## config.mk

```make
export PLATFORM = asap7
export DESIGN_NAME = alu_share_arbiter_flat
export DESIGN_NICKNAME = d
export VERILOG_FILES = /design/src/rtl/alu_share_arbiter_if.sv /design/src/rtl/alu_share_arbiter.sv /design/src/flat_wrapper.sv
export SDC_FILE = /design/constraint.sdc
export NUM_CORES = 1
export LEC_CHECK = 0
export BUFFER_PORTS_ARGS = -buffer_cell BUFx2_ASAP7_75t_R
export CAP_MARGIN = 10
export CORE_ASPECT_RATIO = 1.1
export CORE_MARGIN = 2
export CORE_UTILIZATION = 40
export CORNER = BC
export DETAILED_ROUTE_END_ITERATION = 8
export PLACE_DENSITY = 0.76
export SYNTH_ARGS = -nofsm -noshare
export SYNTH_HDL_FRONTEND = slang
export SYNTH_SLANG_ARGS = --single-unit
export TNS_END_PERCENT = 100
```

## constraint.sdc

```tcl
# times in ps, capacitances in fF
create_clock -name clk -period 451 [get_ports clk]
set_clock_uncertainty 5 [all_clocks]
set_input_delay 112.75 -clock clk [delete_from_list [all_inputs] [get_ports clk]]
set_output_delay 112.75 -clock clk [all_outputs]
set_load 5 [all_outputs]
```

## src/rtl/alu_share_arbiter_if.sv

```systemverilog
// rtl/alu_share_arbiter_if.sv - two-port request/response bundle for the shared ALU arbiter
interface alu_share_arbiter_if;
    logic [1:0]  req_valid;
    logic [1:0]  req_ready;
    logic [6:0]  req_op0;
    logic [6:0]  req_op1;
    logic [31:0] req_a0;
    logic [31:0] req_a1;
    logic [31:0] req_b0;
    logic [31:0] req_b1;
    logic [1:0]  rsp_valid;
    logic [1:0]  rsp_ready;
    logic [31:0] rsp_result;
    logic [31:0] rsp_hi;
    logic [31:0] rsp_lo;
    logic [3:0]  rsp_flags;

    modport master (
        output req_valid, req_op0, req_op1, req_a0, req_a1, req_b0, req_b1, rsp_ready,
        input  req_ready, rsp_valid, rsp_result, rsp_hi, rsp_lo, rsp_flags
    );

    modport slave (
        input  req_valid, req_op0, req_op1, req_a0, req_a1, req_b0, req_b1, rsp_ready,
        output req_ready, rsp_valid, rsp_result, rsp_hi, rsp_lo, rsp_flags
    );
endinterface

```

## src/rtl/alu_share_arbiter.sv

```systemverilog
// rtl/alu_share_arbiter.sv - shares one combinational ALU between two requesters
// Optional macro ALU_SHARE_FIXED_PRIO_EN: port 0 always wins a tie instead of round-robin.
module alu_share_arbiter #(
    parameter int ALU_LAT  = 1,
    parameter int MULT_LAT = 4,
    parameter int CNT_W    = 3
) (
    input  logic                clk,
    input  logic                rst_n,
    alu_share_arbiter_if.slave  bus,
    output logic [31:0]         alu_in1,
    output logic [31:0]         alu_in2,
    output logic [6:0]          alu_op,
    input  logic [31:0]         alu_result,
    input  logic [31:0]         alu_hi,
    input  logic [31:0]         alu_lo,
    input  logic                alu_z,
    input  logic                alu_v,
    input  logic                alu_c,
    input  logic                alu_s,
    output logic                busy
);
    localparam logic [1:0] IDLE = 2'd0;
    localparam logic [1:0] EXEC = 2'd1;
    localparam logic [1:0] RESP = 2'd2;

    logic [1:0]       state;
    logic             last_grant;
    logic [CNT_W-1:0] cnt;
    logic [6:0]       op_q;
    logic [31:0]      a_q;
    logic [31:0]      b_q;
    logic [1:0]       rsp_valid_q;
    logic [31:0]      result_q;
    logic [31:0]      hi_q;
    logic [31:0]      lo_q;
    logic [3:0]       flags_q;

    logic             grant;
    logic             any_valid;
    logic [6:0]       sel_op;
    logic [31:0]      sel_a;
    logic [31:0]      sel_b;
    logic             sel_mult;

    always_comb begin
        any_valid = |bus.req_valid;
`ifdef ALU_SHARE_FIXED_PRIO_EN
        grant = ~bus.req_valid[0];
`else
        // On a tie take the port that did not win last time; otherwise the lone requester.
        grant = (&bus.req_valid) ? ~last_grant : bus.req_valid[1];
`endif
        sel_op   = grant ? bus.req_op1 : bus.req_op0;
        sel_a    = grant ? bus.req_a1  : bus.req_a0;
        sel_b    = grant ? bus.req_b1  : bus.req_b0;
        sel_mult = (sel_op == 7'b0000010) || (sel_op == 7'b0000001);
    end

    assign bus.req_ready  = (state == IDLE && any_valid) ? (grant ? 2'b10 : 2'b01) : 2'b00;
    assign bus.rsp_valid  = rsp_valid_q;
    assign bus.rsp_result = result_q;
    assign bus.rsp_hi     = hi_q;
    assign bus.rsp_lo     = lo_q;
    assign bus.rsp_flags  = flags_q;
    assign alu_in1        = a_q;
    assign alu_in2        = b_q;
    assign alu_op         = op_q;
    assign busy           = (state != IDLE);

    always_ff @(posedge clk or negedge rst_n) begin
        if (!rst_n) begin
            state       <= IDLE;
            last_grant  <= 1'b1;
            cnt         <= '0;
            op_q        <= '0;
            a_q         <= '0;
            b_q         <= '0;
            rsp_valid_q <= '0;
            result_q    <= '0;
            hi_q        <= '0;
            lo_q        <= '0;
            flags_q     <= '0;
        end else begin
            case (state)
                IDLE: begin
                    if (any_valid) begin
                        op_q       <= sel_op;
                        a_q        <= sel_a;
                        b_q        <= sel_b;
                        last_grant <= grant;
                        cnt        <= sel_mult ? CNT_W'(MULT_LAT - 1) : CNT_W'(ALU_LAT - 1);
                        state      <= EXEC;
                    end
                end
                EXEC: begin
                    if (cnt == '0) begin
                        result_q    <= alu_result;
                        hi_q        <= alu_hi;
                        lo_q        <= alu_lo;
                        flags_q     <= {alu_z, alu_v, alu_c, alu_s};
                        rsp_valid_q <= last_grant ? 2'b10 : 2'b01;
                        state       <= RESP;
                    end else begin
                        cnt <= cnt - CNT_W'(1);
                    end
                end
                RESP: begin
                    // Only the granted port's accept counts; the ALU operands stay parked until then.
                    if (bus.rsp_ready[last_grant]) begin
                        rsp_valid_q <= 2'b00;
                        state       <= IDLE;
                    end
                end
                default: state <= IDLE;
            endcase
        end
    end
endmodule

```

## src/flat_wrapper.sv

```systemverilog
// flat-port wrapper written by rule: the top's interface ports become plain ports
module alu_share_arbiter_flat 
#(
    parameter int ALU_LAT  = 1,
    parameter int MULT_LAT = 4,
    parameter int CNT_W    = 3
)
  (clk, rst_n, alu_in1, alu_in2, alu_op, alu_result, alu_hi, alu_lo, alu_z, alu_v, alu_c, alu_s, busy, bus_req_valid, bus_req_op0, bus_req_op1, bus_req_a0, bus_req_a1, bus_req_b0, bus_req_b1, bus_rsp_ready, bus_req_ready, bus_rsp_valid, bus_rsp_result, bus_rsp_hi, bus_rsp_lo, bus_rsp_flags);
  alu_share_arbiter_if bus_i ();
  input  logic clk;
  input  logic rst_n;
  output logic [31:0] alu_in1;
  output logic [31:0] alu_in2;
  output logic [6:0] alu_op;
  input  logic [31:0] alu_result;
  input  logic [31:0] alu_hi;
  input  logic [31:0] alu_lo;
  input  logic alu_z;
  input  logic alu_v;
  input  logic alu_c;
  input  logic alu_s;
  output logic busy;
  input wire logic [$bits(bus_i.req_valid)-1:0] bus_req_valid;
  input wire logic [$bits(bus_i.req_op0)-1:0] bus_req_op0;
  input wire logic [$bits(bus_i.req_op1)-1:0] bus_req_op1;
  input wire logic [$bits(bus_i.req_a0)-1:0] bus_req_a0;
  input wire logic [$bits(bus_i.req_a1)-1:0] bus_req_a1;
  input wire logic [$bits(bus_i.req_b0)-1:0] bus_req_b0;
  input wire logic [$bits(bus_i.req_b1)-1:0] bus_req_b1;
  input wire logic [$bits(bus_i.rsp_ready)-1:0] bus_rsp_ready;
  output wire logic [$bits(bus_i.req_ready)-1:0] bus_req_ready;
  output wire logic [$bits(bus_i.rsp_valid)-1:0] bus_rsp_valid;
  output wire logic [$bits(bus_i.rsp_result)-1:0] bus_rsp_result;
  output wire logic [$bits(bus_i.rsp_hi)-1:0] bus_rsp_hi;
  output wire logic [$bits(bus_i.rsp_lo)-1:0] bus_rsp_lo;
  output wire logic [$bits(bus_i.rsp_flags)-1:0] bus_rsp_flags;
  assign bus_i.req_valid = bus_req_valid;
  assign bus_i.req_op0 = bus_req_op0;
  assign bus_i.req_op1 = bus_req_op1;
  assign bus_i.req_a0 = bus_req_a0;
  assign bus_i.req_a1 = bus_req_a1;
  assign bus_i.req_b0 = bus_req_b0;
  assign bus_i.req_b1 = bus_req_b1;
  assign bus_i.rsp_ready = bus_rsp_ready;
  assign bus_req_ready = bus_i.req_ready;
  assign bus_rsp_valid = bus_i.rsp_valid;
  assign bus_rsp_result = bus_i.rsp_result;
  assign bus_rsp_hi = bus_i.rsp_hi;
  assign bus_rsp_lo = bus_i.rsp_lo;
  assign bus_rsp_flags = bus_i.rsp_flags;
  alu_share_arbiter #(.ALU_LAT(ALU_LAT), .MULT_LAT(MULT_LAT), .CNT_W(CNT_W)) u_core (.clk(clk), .rst_n(rst_n), .bus(bus_i), .alu_in1(alu_in1), .alu_in2(alu_in2), .alu_op(alu_op), .alu_result(alu_result), .alu_hi(alu_hi), .alu_lo(alu_lo), .alu_z(alu_z), .alu_v(alu_v), .alu_c(alu_c), .alu_s(alu_s), .busy(busy));
endmodule
```

# After elaboration in Yosys (flattened, before gate mapping)

Cells that the tools add are included.

RAM bits: 0
Output and inout port bits: 176
Word-level logic and storage cells: 55
Memories: 0
Latch bits: 0
Register bits after elaboration: 179
Bits in read-only memories: 0

Bitwise operators: 1
$add $sub $neg: 1
Multipliers: 0
Eq/ne operators: 8
Multiplexer cells: 19
$lt $le $gt $ge: 1
Shift-type cells: 0
Reductions and logical operators: 14
Div/mod/pow operators: 0

Operator list:

| operator            | count |
|---|---|
| $mux 32             | 2 |
| $mux 2              | 8 |
| $reduce_and 3->1    | 3 |
| $eq 7x1->1 const B  | 1 |
| $eq 7x2->1 const B  | 1 |
| $mux 7              | 1 |
| $mux 3              | 2 |
| $ne 2x1->1 const B  | 3 |
| $pmux 2 s3          | 1 |
| $pmux 3 s2          | 1 |
| $reduce_and 2->1    | 3 |
| $reduce_bool 2->1   | 3 |
| $pmux 2 s2          | 1 |
| $logic_not 3->1     | 1 |
| $mux 1              | 3 |
| $sub 3x1->3 const B | 1 |
| $eq 2x1->1 const B  | 1 |
| $eq 2x2->1 const B  | 1 |
| $logic_not 2->1     | 1 |
| $lt 1x2->1 const B  | 1 |
| $ne 2x2->1 const B  | 1 |
| $reduce_or 2->1     | 1 |
| $logic_and 1x1->1   | 1 |
| $logic_or 1x1->1    | 1 |
| $not 1->1           | 1 |

# Logic depth before layout (Yosys ltp)

Gate-level depths: netlist of run 1.

Depth in word-level cells: 8
Gate-level depth with buffers: 6

# Worst setup path before layout of run 1

OpenSTA, ideal clock, no wires.

Path type: input -> output
Start: input port bus_req_valid[0]
End: output port bus_req_ready[1]
Arrival: 200.5 ps
Buffers on the path: 2
Required time: 333.2 ps
Setup slack: 132.7 ps
Stages: 5
Cells stage by stage: INVx2 -> OAI21x1 -> NOR2x2 -> BUFx6f -> BUFx12f

Word-level cells in the longest chain between the ends: 4

Ends and longest elaborated chain:

| item               | RTL line                | RTL |
|---|---|---|
| start: declaration | flat_wrapper.sv:23      | `input wire logic [$bits(bus_i.req_valid)-1:0] bus_req_valid;` |
| $reduce_and 2->1   | alu_share_arbiter.sv:52 | `grant = (&bus.req_valid) ? ~last_grant : bus.req_valid[1];` |
| $mux 1             | alu_share_arbiter.sv:52 |  |
| $mux 2             | alu_share_arbiter.sv:60 | `assign bus.req_ready = (state == IDLE && any_valid) ? (grant ? 2'b10 : 2'b01) : 2'b00;` |
| $mux 2 (*)         | alu_share_arbiter.sv:60 |  |
| end: declaration   | flat_wrapper.sv:31      | `output wire logic [$bits(bus_i.req_ready)-1:0] bus_req_ready;` |

Mark *: on every way between the ends. The rest lies on a longest branch, timed or not.

# Worst setup path in the final report of run 1

Start: register u_core.last_grant
End: output port bus_req_ready[0]

Word-level cells in the longest chain between the ends: 4

Ends and longest elaborated chain:

| item                     | RTL line                | RTL |
|---|---|---|
| start: declaration       | alu_share_arbiter.sv:28 | `logic last_grant;` |
| start signal: assignment | alu_share_arbiter.sv:91 | `last_grant <= grant;` |
| $not 1->1                | alu_share_arbiter.sv:52 |  |
| $mux 1                   | alu_share_arbiter.sv:52 |  |
| $mux 2 (2 in a row)      | alu_share_arbiter.sv:60 |  |

No other way between the ends.

==> run_results.csv, run 1 <==
group,metric,value,unit
power,internal_power,2.08,mW
die,die_y,21.8,um
setup_path,path_max_fanout,18,
finish,final_common_cell,"BUFx2",
place,dpl_cell_area,155,sq um
synthesis,synth_cell_types,26,
synthesis,synth.largest_area_cell,"DFFASRHQNx1",
die,num_rows,65,
finish,num_antenna_cells,0,
finish,nets,1572,
place,gp_congestion,0.625,
sta,timing.final.ws_setup,89.6,ps
drt,vias_per_cell,6.28,
hold_path,hp-start,"u_core.bus.rsp_valid[0]",
clocking,postCtsSetupRepairBufs,0,
die,die_w,20.2,um
die,dieArea,441,sq um
status,status,"finished clean",
synthesis,ys_seq_elements,179,
setup_path,cp-startpoint,"u_core.last_grant",
sta,slew_viol_final,0,
sta,setup_viol,0,
global_routing,overflow,0,
synthesis,yosysWarnings,1,
setup_path,regToRegStartpoint,"u_core.last_grant",
place,hpwlAfterDp,2800,um
drt,wl_m2,1060,um
setup_path,crit_path_end_kind,"primary output",
die,initial_core_util,40.9,%
power,swShare,42.1,%
clocking,cts_resized,0,
synthesis,avgSynthCellArea,0.156,sq um
global_routing,grt_pass1_vias,8616,
power,p_switching,1.52,mW
drt,ant_nets,0,
setup_path,crit_arrival,244,ps
job,maxCapViolCount,0,
setup_path,crit_type,"flop to primary output",
clocking,cts_tree,"done",
finish,finish.utilization,56.9,%
power,leakage,70.7,nW
finish,synthToLayoutAreaGrowth,39.3,%
clocking,cts_buffers,17,
synthesis,ys_seq_area_share,58.8,%
sta,relSlewSlack,29.9,%
synthesis,synth_top_cells_by_area,"DFFASRHQNx1 (59%), AO222x2 (9.7%), AND2x2 (8.0%)",
finish,finalInstanceArea,161,sq um
clocking,clk_latency,64,ps
finish,most-common-layout-cells,"BUFx2 (422), INVx1 (185), DFFASRHQNx1 (179), TIEHIx1 (179)",
setup_path,cp.required,333,ps
drt,drc_errors,0,
synthesis,syn_area,115,sq um
clocking,cts.sinks,179,
setup_path,start_kind,"flop",
global_routing,grt_pass1_wl,5040,um
sta,timing.final.hold_violations,0,
die,num_io_pins,424,
synthesis,async_reset_ff_share,100,%
synthesis,synth_top_area_share,58.8,%
drt,wl_per_cell,2.36,um
hold_path,holdCritPathClass,"flop to flop",
drt,drtPass1Iterations,4,
clocking,clockBufferDepth,2,
sta,rsz0062_at_grt,"false",
clocking,clockRootBuffer,"BUFx4",
global_routing,grt_max_degree,75,
drt,m4_length,684,um
die,core_area,282,sq um
synthesis,synth_flop_cell,"DFFASRHQNx1",
power,p_per_area,22400,nW/um^2
clocking,cts.clk_slew.worst_paths,17,ps
setup_path,path_cells,"OAI21x1, AND2x4, BUFx2",
synthesis,synth_cells,739,
sta,finalSetupTns,0,ps
drt,m3WireLength,1310,um
clocking,htreeDepth,4,
setup_path,cpMaxStageDelayCell,"OAI21x1",
sta,fin_crit_sh,80.1,%
finish,drive_above_1_share,48.8,%
setup_path,max_stage_delay,65,ps
global_routing,grt_usage,9.16,%
drt,vias,9213,
clocking,hold_buffers,0,
sta,fmax,2.77,GHz
power,ir_drop,7.36,mV
sta,period_needed,361,ps
drt,totalWireLength,3460,um
place,place_ws,94.6,ps
power,combPwrFrac,54.7,%
power,seqPwrFrac,31.6,%
sta,worst_pin_slew,224,ps
place,numPortBuffers,423,
drt,initialDrtViolationCount,223,
power,p_clk_share,13.7,%
==> sequential cells by signal, summed over array words and instances, names as in the netlist <==
signal                 count
u_core.alu_in1            32
u_core.alu_in2            32
u_core.alu_op              7
u_core.bus.rsp_flags       4
u_core.bus.rsp_hi         32
u_core.bus.rsp_lo         32
u_core.bus.rsp_result     32
u_core.bus.rsp_valid       2
u_core.cnt                 3
u_core.last_grant          1
u_core.state               2
==> area by class of cell <==
class                           count  area, sq um
Fill cell                        1462          122
Sequential cell                   179         67.9
Multi-Input combinational cell    327         35.4
Timing Repair Buffer              434         32.0
Inverter                          186         8.15
Tie cell                          179         7.83
Tap cell                          130         3.79
Clock buffer                       18         3.54
Clock inverter                     14         2.23
==> metrics by stage <==
stage	power (mW)	std cells	hold slack (ps)
after floorplan	2.63	917	32.5
after global placement	3.11	1435	34.0
after detailed placement	3.13	1435	33.7
after CTS	3.62	1467	34.3
after global routing	3.72	1467	36.1
final	3.60	1467	33.8
==> Yosys cell counts, types with 2 or more instances <==
cell type / count
AND2x2: 105
AND3x1: 4
AO21x1: 105
AO222x2: 64
AOI21x1: 10
BUFx2: 33
BUFx3: 6
BUFx6f: 5
DFFASRHQNx1: 179
INVx1: 185
NAND2x1: 8
NOR2x1: 5
OA211x2: 10
OAI21x1: 2
OAI22x1: 2
OR3x1: 5
XNOR2x2: 2
==> worst max-delay path: cells and delay by family, from the launching register on <==
family          cells  cell delay (ps)
compound gates      1               65
buf+inv             1               20
flops               1               64
simple gates        1               27
==> routing by layer <==
layer	part of all wire [%]	global-route usage (%)
M2	31	17.4
M3	38	14.5
M4	20	7.76
M5	11	6.44
M6	0.12	0
M7	0.35	0.279
==> logic make-up (layout without fill, tap and decap cells) <==
| family | count (synthesis) | after routing | synth area share (%) |
|---|---|---|---|
| xor+xnor | 2 | 2 | 0.278 |
| simple gates | 130 | 130 | 9.97 |
| compound gates | 195 | 195 | 20.4 |
| flops | 179 | 179 | 58.8 |
| other cells | 1 | 179 | 0.0379 |
| buf+inv | 232 | 652 | 10.6 |
==> final timing paths <==
path,endpoint,slack [ps],cells past startpoint
min in group asynchronous,u_core.bus.rsp_hi[13],62,1
worst min-delay path,u_core.bus.rsp_valid[0],34,1
worst max register to register,u_core.alu_in1[19],157,4
max in group asynchronous,u_core.bus.rsp_result[7],266,2
worst max-delay path,bus_req_ready[0],90,3
worst min register to register,u_core.bus.rsp_valid[0],34,1
==> power groups by stage <==
stage / Combinational [mW] / Sequential [mW] / Clock [mW]
finish: 1.97 / 1.14 / 0.494
global route: 2.05 / 1.15 / 0.517
CTS: 1.98 / 1.14 / 0.501
detailed placement: 1.98 / 1.15 / 0
global placement: 1.97 / 1.15 / 0
floorplan: 1.49 / 1.14 / 0
Note: power is estimated with default switching activity, not from simulation.
==> run 2: changes to the inputs <==
- ABC_AREA: unset -> 1
- PLACE_DENSITY: 0.76 -> 0.78
- clock period: 451 -> 295 ps (I/O delays scaled with it)
==> run 2 against run 1 <==
  * Die area rose by 3.0%
  * Routed wire length rose by 6.1%
  * Largest cell class unchanged
  * Sequential cell count did not move
  * Critical path type unchanged
==> run_results.csv, run 2 <==
group,metric,value,unit
synthesis,yosysWarnings,1,
synthesis,avgSynthCellArea,0.145,sq um
clocking,cts_resized,0,
sta,fin_crit_sh,93.9,%
synthesis,ys_seq_area_share,56.7,%
finish,synthToLayoutAreaGrowth,38.2,%
sta,setup_viol,0,
die,core_area,293,sq um
clocking,hold_buffers,0,
clocking,cts_tree,"done",
synthesis,synth_flop_cell,"DFFASRHQNx1",
finish,most-common-layout-cells,"BUFx2 (423), INVx1 (192), DFFASRHQNx1 (179), TIEHIx1 (179), AO21x1 (108)",
synthesis,synth.largest_area_cell,"DFFASRHQNx1",
synthesis,synth_top_area_share,56.7,%
die,num_io_pins,424,
finish,num_antenna_cells,0,
die,die_w,20.5,um
finish,fillers,1517,
status,status,"finished clean",
setup_path,crit_type,"flop to primary output",
die,dieArea,454,sq um
drt,ant_nets,0,
drt,totalWireLength,3670,um
power,ir_drop,15.0,mV
drt,wl_per_cell,2.37,um
setup_path,crit_arrival,198,ps
synthesis,async_reset_ff_share,100,%
die,die_y,22.1,um
global_routing,grt_pass1_wl,5340,um
sta,slew_viol_final,0,
setup_path,path_max_fanout,4,
place,dpl_cell_area,160,sq um
sta,finalSetupTns,0,ps
clocking,clockBufferDepth,2,
job,maxCapViolCount,0,
drt,drtPass1Iterations,5,
place,gp_congestion,0.608,
synthesis,synth_cells,823,
drt,initialDrtViolationCount,421,
finish,final_cells,1548,
die,num_rows,66,
drt,vias,10000,
setup_path,crit_path_end_kind,"primary output",
global_routing,grt_max_degree,103,
finish,final_common_cell,"BUFx2",
sta,timing.final.hold_violations,0,
finish,multiInputGateArea,39.1,sq um
synthesis,synth_top_cells_by_area,"DFFASRHQNx1 (57%), AO21x1 (7.9%), AO221x1 (7.8%)",
die,initial_core_util,40.9,%
clocking,postCtsSetupRepairBufs,0,
clocking,cts.sinks,179,
finish,register_area,67.9,sq um
drt,drc_errors,0,
sta,relSlewSlack,20.3,%
clocking,cts.clk_slew.worst_paths,14,ps
finish,drive_above_1_share,34.3,%
synthesis,ys_seq_elements,179,
place,hpwlAfterDp,2920,um
synthesis,synth_cell_types,21,
sta,period_needed,277,ps
synthesis,synthTopCellsByCount,"INVx1 (193), DFFASRHQNx1 (179), AO21x1 (108)",
finish,nets,1651,
clocking,htreeDepth,4,
power,leakage,70.4,nW
finish,finish.utilization,56.5,%
global_routing,grt_usage,9.43,%
drt,vias_per_cell,6.48,
place,placed_cells,1516,
power,p_per_area,33700,nW/um^2
clocking,cts_buffers,17,
global_routing,overflow,0,
synthesis,synth_most_common_cell,"INVx1",
sta,rsz0062_at_grt,"false",
clocking,clk_latency,62,ps
global_routing,grt_pass1_vias,9267,
sta,worst_pin_slew,255,ps
hold_path,holdCritPathClass,"input pin to async pin",
setup_path,start_kind,"flop",
finish,finalInstanceArea,165,sq um
clocking,clockRootBuffer,"BUFx4",
setup_path,cp.required,216,ps
synthesis,syn_area,120,sq um
sta,fmax,3.61,GHz
place,numPortBuffers,423,
[run 2: cell types whose count changed in the layout (fill, tap and decap cells not counted), sizes merged, moves of 3 or more]
cell   previous run  this run
AO222            64         0
AO21            105       108
NAND2             8        17
OA211            10         1
AOI21            10         5
NOR2              6        80
OAI21             2         7
INV             196       202
BUF             452       460
OA21              1         4
AO221             0        64
OR3               5         0
AND3              4       101
AND2            106         2
[run 2: metrics by stage]
step / hold slack, ps / worst slack (ps) / total power, mW
2_1_floorplan: 29.9 / 67.7 / 4.03
3_3_place_gp: 31.9 / 61.1 / 4.78
3_5_place_dp: 31.9 / 57.5 / 4.80
4_1_cts: 14.5 / 15.3 / 5.59
5_1_grt: 11.3 / 9.52 / 5.76
6_report: 14.6 / 18.1 / 5.58
[run 2: worst paths after layout]
path / start / to / cells after the start / slack, ps
min in group clk: bus_req_a0[11] / u_core.alu_in1[11] / 2 / 16
worst min register to register: u_core.cnt[2] / u_core.cnt[2] / 1 / 31
max in group asynchronous: rst_n / u_core.alu_in1[20] / 2 / 185
worst min-delay path: rst_n / u_core.alu_in1[7] / 1 / 15
worst max-delay path: u_core.state[0] / bus_req_ready[0] / 4 / 18
worst max register to register: u_core.cnt[0] / u_core.bus.rsp_result[26] / 4 / 42
[run 2: metal layers]
layer / vias up / wire length [um] / global-route usage, %
M2: 5224 / 1140 / 18.8
M7: - / 0 / 0
M4: 217 / 816 / 8.96
M6: 0 / 3 / 0
M5: 2 / 286 / 4.28
M3: 957 / 1420 / 15.4
M1: 3635 / - / -
[run 2: cells by family (layout without fill, tap and decap cells)]
| logic type | count (synthesis) | after routing | share of synthesized area, % |
|---|---|---|---|
| flops | 179 | 179 | 56.7 |
| xor+xnor | 2 | 2 | 0.268 |
| buf+inv | 249 | 664 | 10.6 |
| compound gates | 191 | 191 | 17.5 |
| simple gates | 201 | 201 | 14.9 |
| other cells | 1 | 179 | 0.0366 |
[run 2: layout make-up]
class	count	area share, %
sequential	179	41.0
multi-input combinational	394	23.7
timing repair buffer	439	19.7
inverter	193	5.11
tie	179	4.73
clock buffer	21	2.50
tap	132	2.33
clock inverter	11	0.908
[run 2: worst max-delay path, cell delays in order, from the launching register on]
cell	delay [ps]
DFFASRHQNx1	58
NAND2x2	21
NOR2x2	15
AND2x2	19
BUFx2	20
[run 2: power by group]
group	switching, mW	total, mW	internal [mW]
combinational	1.85	3.01	1.15
sequential	0.232	1.78	1.55
clock	0.370	0.790	0.420
total	2.46	5.58	3.12
==> run 3: changes to the inputs <==
--- a/config.mk
+++ b/config.mk
@@ -8,5 +8,5 @@
 export ABC_AREA = 1
 export BUFFER_PORTS_ARGS = -buffer_cell BUFx2_ASAP7_75t_R
-export CAP_MARGIN = 10
+export CAP_MARGIN = 30
 export CORE_ASPECT_RATIO = 1.1
 export CORE_MARGIN = 2
==> constraint.sdc (replaced) <==
# times in ps, capacitances in fF
create_clock -name clk -period 295 [get_ports clk]
set_clock_uncertainty 5 [all_clocks]
set_input_delay 29.5 -clock clk [delete_from_list [all_inputs] [get_ports clk]]
set_output_delay 29.5 -clock clk [all_outputs]
set_load 5 [all_outputs]
==> run 3 against run 2 <==
  * The flow now finishes with violations (negative hold slack)
  * Combinational power grew 16%
  * Register-to-register slack improved by 14 ps
  * Count of clock-buffer cells in the layout unchanged
  * Die area did not move
  * Cell area increased by 23%
  * Via count grew 35%
  * Largest power group unchanged
==> run_results.csv, run 3 (synthesis results as in run 2) <==
group,metric,value,unit
job,maxCapViolCount,0,
clocking,cts.sinks,179,
setup_path,path_delay_family,"buffers and inverters",
sta,timing.final.hold_violations,1,
power,leakage,93.4,nW
drt,wl_per_cell,2.39,um
finish,finish.utilization,69.7,%
global_routing,gr-max-usage-layer,"M2",
die,core_area,293,sq um
die,num_io_pins,424,
global_routing,grt_use_m2,21.6,%
global_routing,grt_pass1_vias,11100,
setup_path,crit_type,"flop to primary output",
sta,setup_viol,0,
status,violations,"negative hold slack",
setup_path,cpMostUsedCell,"BUFx3",
global_routing,m4_usage,8.43,%
power,p_per_area,29800,nW/um^2
setup_path,crit_path_end_kind,"primary output",
place,gp_congestion,0.614,
setup_path,cp.required,261,ps
finish,final_common_cell,"BUFx2",
hold_path,holdCritPathClass,"input pin to flop",
clocking,cts_resized,0,
drt,initialDrtViolationCount,512,
die,initial_core_util,40.9,%
sta,fmax,3.50,GHz
sta,finalSetupTns,0,ps
clocking,clockBufferDepth,2,
global_routing,overflow,0,
drt,ant_nets,0,
die,num_rows,66,
clocking,htreeDepth,4,
sta,relSlewSlack,43.9,%
sta,worst_pin_slew,180,ps
die,die_y,22.1,um
sta,slew_viol_final,0,
setup_path,start_kind,"flop",
setup_path,max_stage_delay,57,ps
sta,hold_ws,-1.78,ps
place,hpwlAfterDp,2990,um
finish,synthToLayoutAreaGrowth,70.4,%
drt,vias_per_cell,6.51,
global_routing,grt_max_degree,73,
clocking,clockRootBuffer,"BUFx4",
clocking,cts_buffers,17,
clocking,clk_latency,63,ps
finish,nets,2187,
sta,period_needed,285,ps
status,status,"finished with violations",
drt,totalWireLength,4970,um
finish,most-common-layout-cells,"BUFx2 (955), INVx1 (192), DFFASRHQNx1 (179), TIEHIx1 (179), AO21x1 (108)",
die,die_w,20.5,um
global_routing,grt_usage,10.9,%
finish,num_antenna_cells,0,
global_routing,grt_pass1_wl,6240,um
drt,drc_errors,0,
die,dieArea,454,sq um
clocking,cts.clk_slew.worst_paths,17,ps
place,numPortBuffers,423,
setup_path,path_max_fanout,30,
setup_path,crit_buf_inv,3,
drt,vias,13600,
setup_path,path_cells,"OAI21x1, BUFx3, NOR2x1, BUFx3, BUFx2",
clocking,cts_tree,"done",
finish,drive_above_1_share,52.3,%
drt,drtPass1Iterations,5,
setup_path,crit_arrival,251,ps
power,ir_drop,15.7,mV
sta,fin_crit_sh,96.7,%
setup_path,cpMaxStageDelayCell,"DFFASRHQNx1",
global_routing,grt_use_m3,20.3,%
run 3: where the power goes:
| group | switching (mW) | leakage, nW | internal, mW |
|---|---|---|---|
| Clock | 0.363 | 4.66 | 0.423 |
| Combinational | 2.05 | 68.3 | 1.44 |
| Sequential | 0.253 | 20.4 | 1.55 |
run 3: layer usage:
| metal | vias to the layer above | routed length (um) | part of all wire (%) |
|---|---|---|---|
| M3 | 1722 | 2310 | 46 |
| M6 | 0 | 0 | 0 |
| M1 | 4705 | - | - |
| M4 | 242 | 1050 | 21 |
| M2 | 6889 | 1370 | 28 |
| M7 | - | 0 | 0 |
| M5 | 0 | 241 | 4.8 |
run 3: final cells by class:
class / instances / area, sq um
clock inverter: 9 / 0.816
tap: 132 / 3.85
clock buffer: 21 / 4.24
tie: 179 / 7.83
fill: 1088 / 88.6
inverter: 193 / 8.46
sequential: 179 / 67.9
timing repair buffer: 975 / 71.7
multi-input combinational: 394 / 39.1
run 3: metrics by stage:
stage | total power [mW] | hold WS, ps | std cells | worst slack [ps] | instance area (sq um)
CTS | 5.88 | -19.7 | 1860 | 11.4 | 188
detailed placement | 4.81 | 31.7 | 1519 | 73.5 | 160
global placement | 4.78 | 31.5 | 1519 | 76.1 | 160
global route | 6.22 | -2.39 | 2082 | -0.167 | 204
finish | 6.08 | -1.78 | 2082 | 9.63 | 204
floorplan | 4.03 | -1.29 | 1001 | 112 | 127
run 3: worst reg2reg max path, delay by kind of cell, from the launching register on:
family	cells	stage delay, ps
simple gates	3	92
compound gates	1	21
buf+inv	2	50
flops	1	58
run 3: worst paths after layout:
kind,slack (ps),from,depth (start not counted),to
worst max register to register,55,u_core.state[0],6,u_core.alu_in2[3]
min in group asynchronous,5,rst_n,4,u_core.alu_in2[4]
worst max-delay path,10,u_core.last_grant,5,bus_req_ready[1]
max in group asynchronous,210,rst_n,4,u_core.last_grant
worst min register to register,32,u_core.cnt[2],1,u_core.cnt[2]
worst min-delay path,-2,bus_req_a1[19],4,u_core.alu_in1[19]
run 3: what timing repair did:
action                                 CTS  global route
endpoints found under the hold margin  199           114
setup buffers                            0             0
hold buffers                           311           222
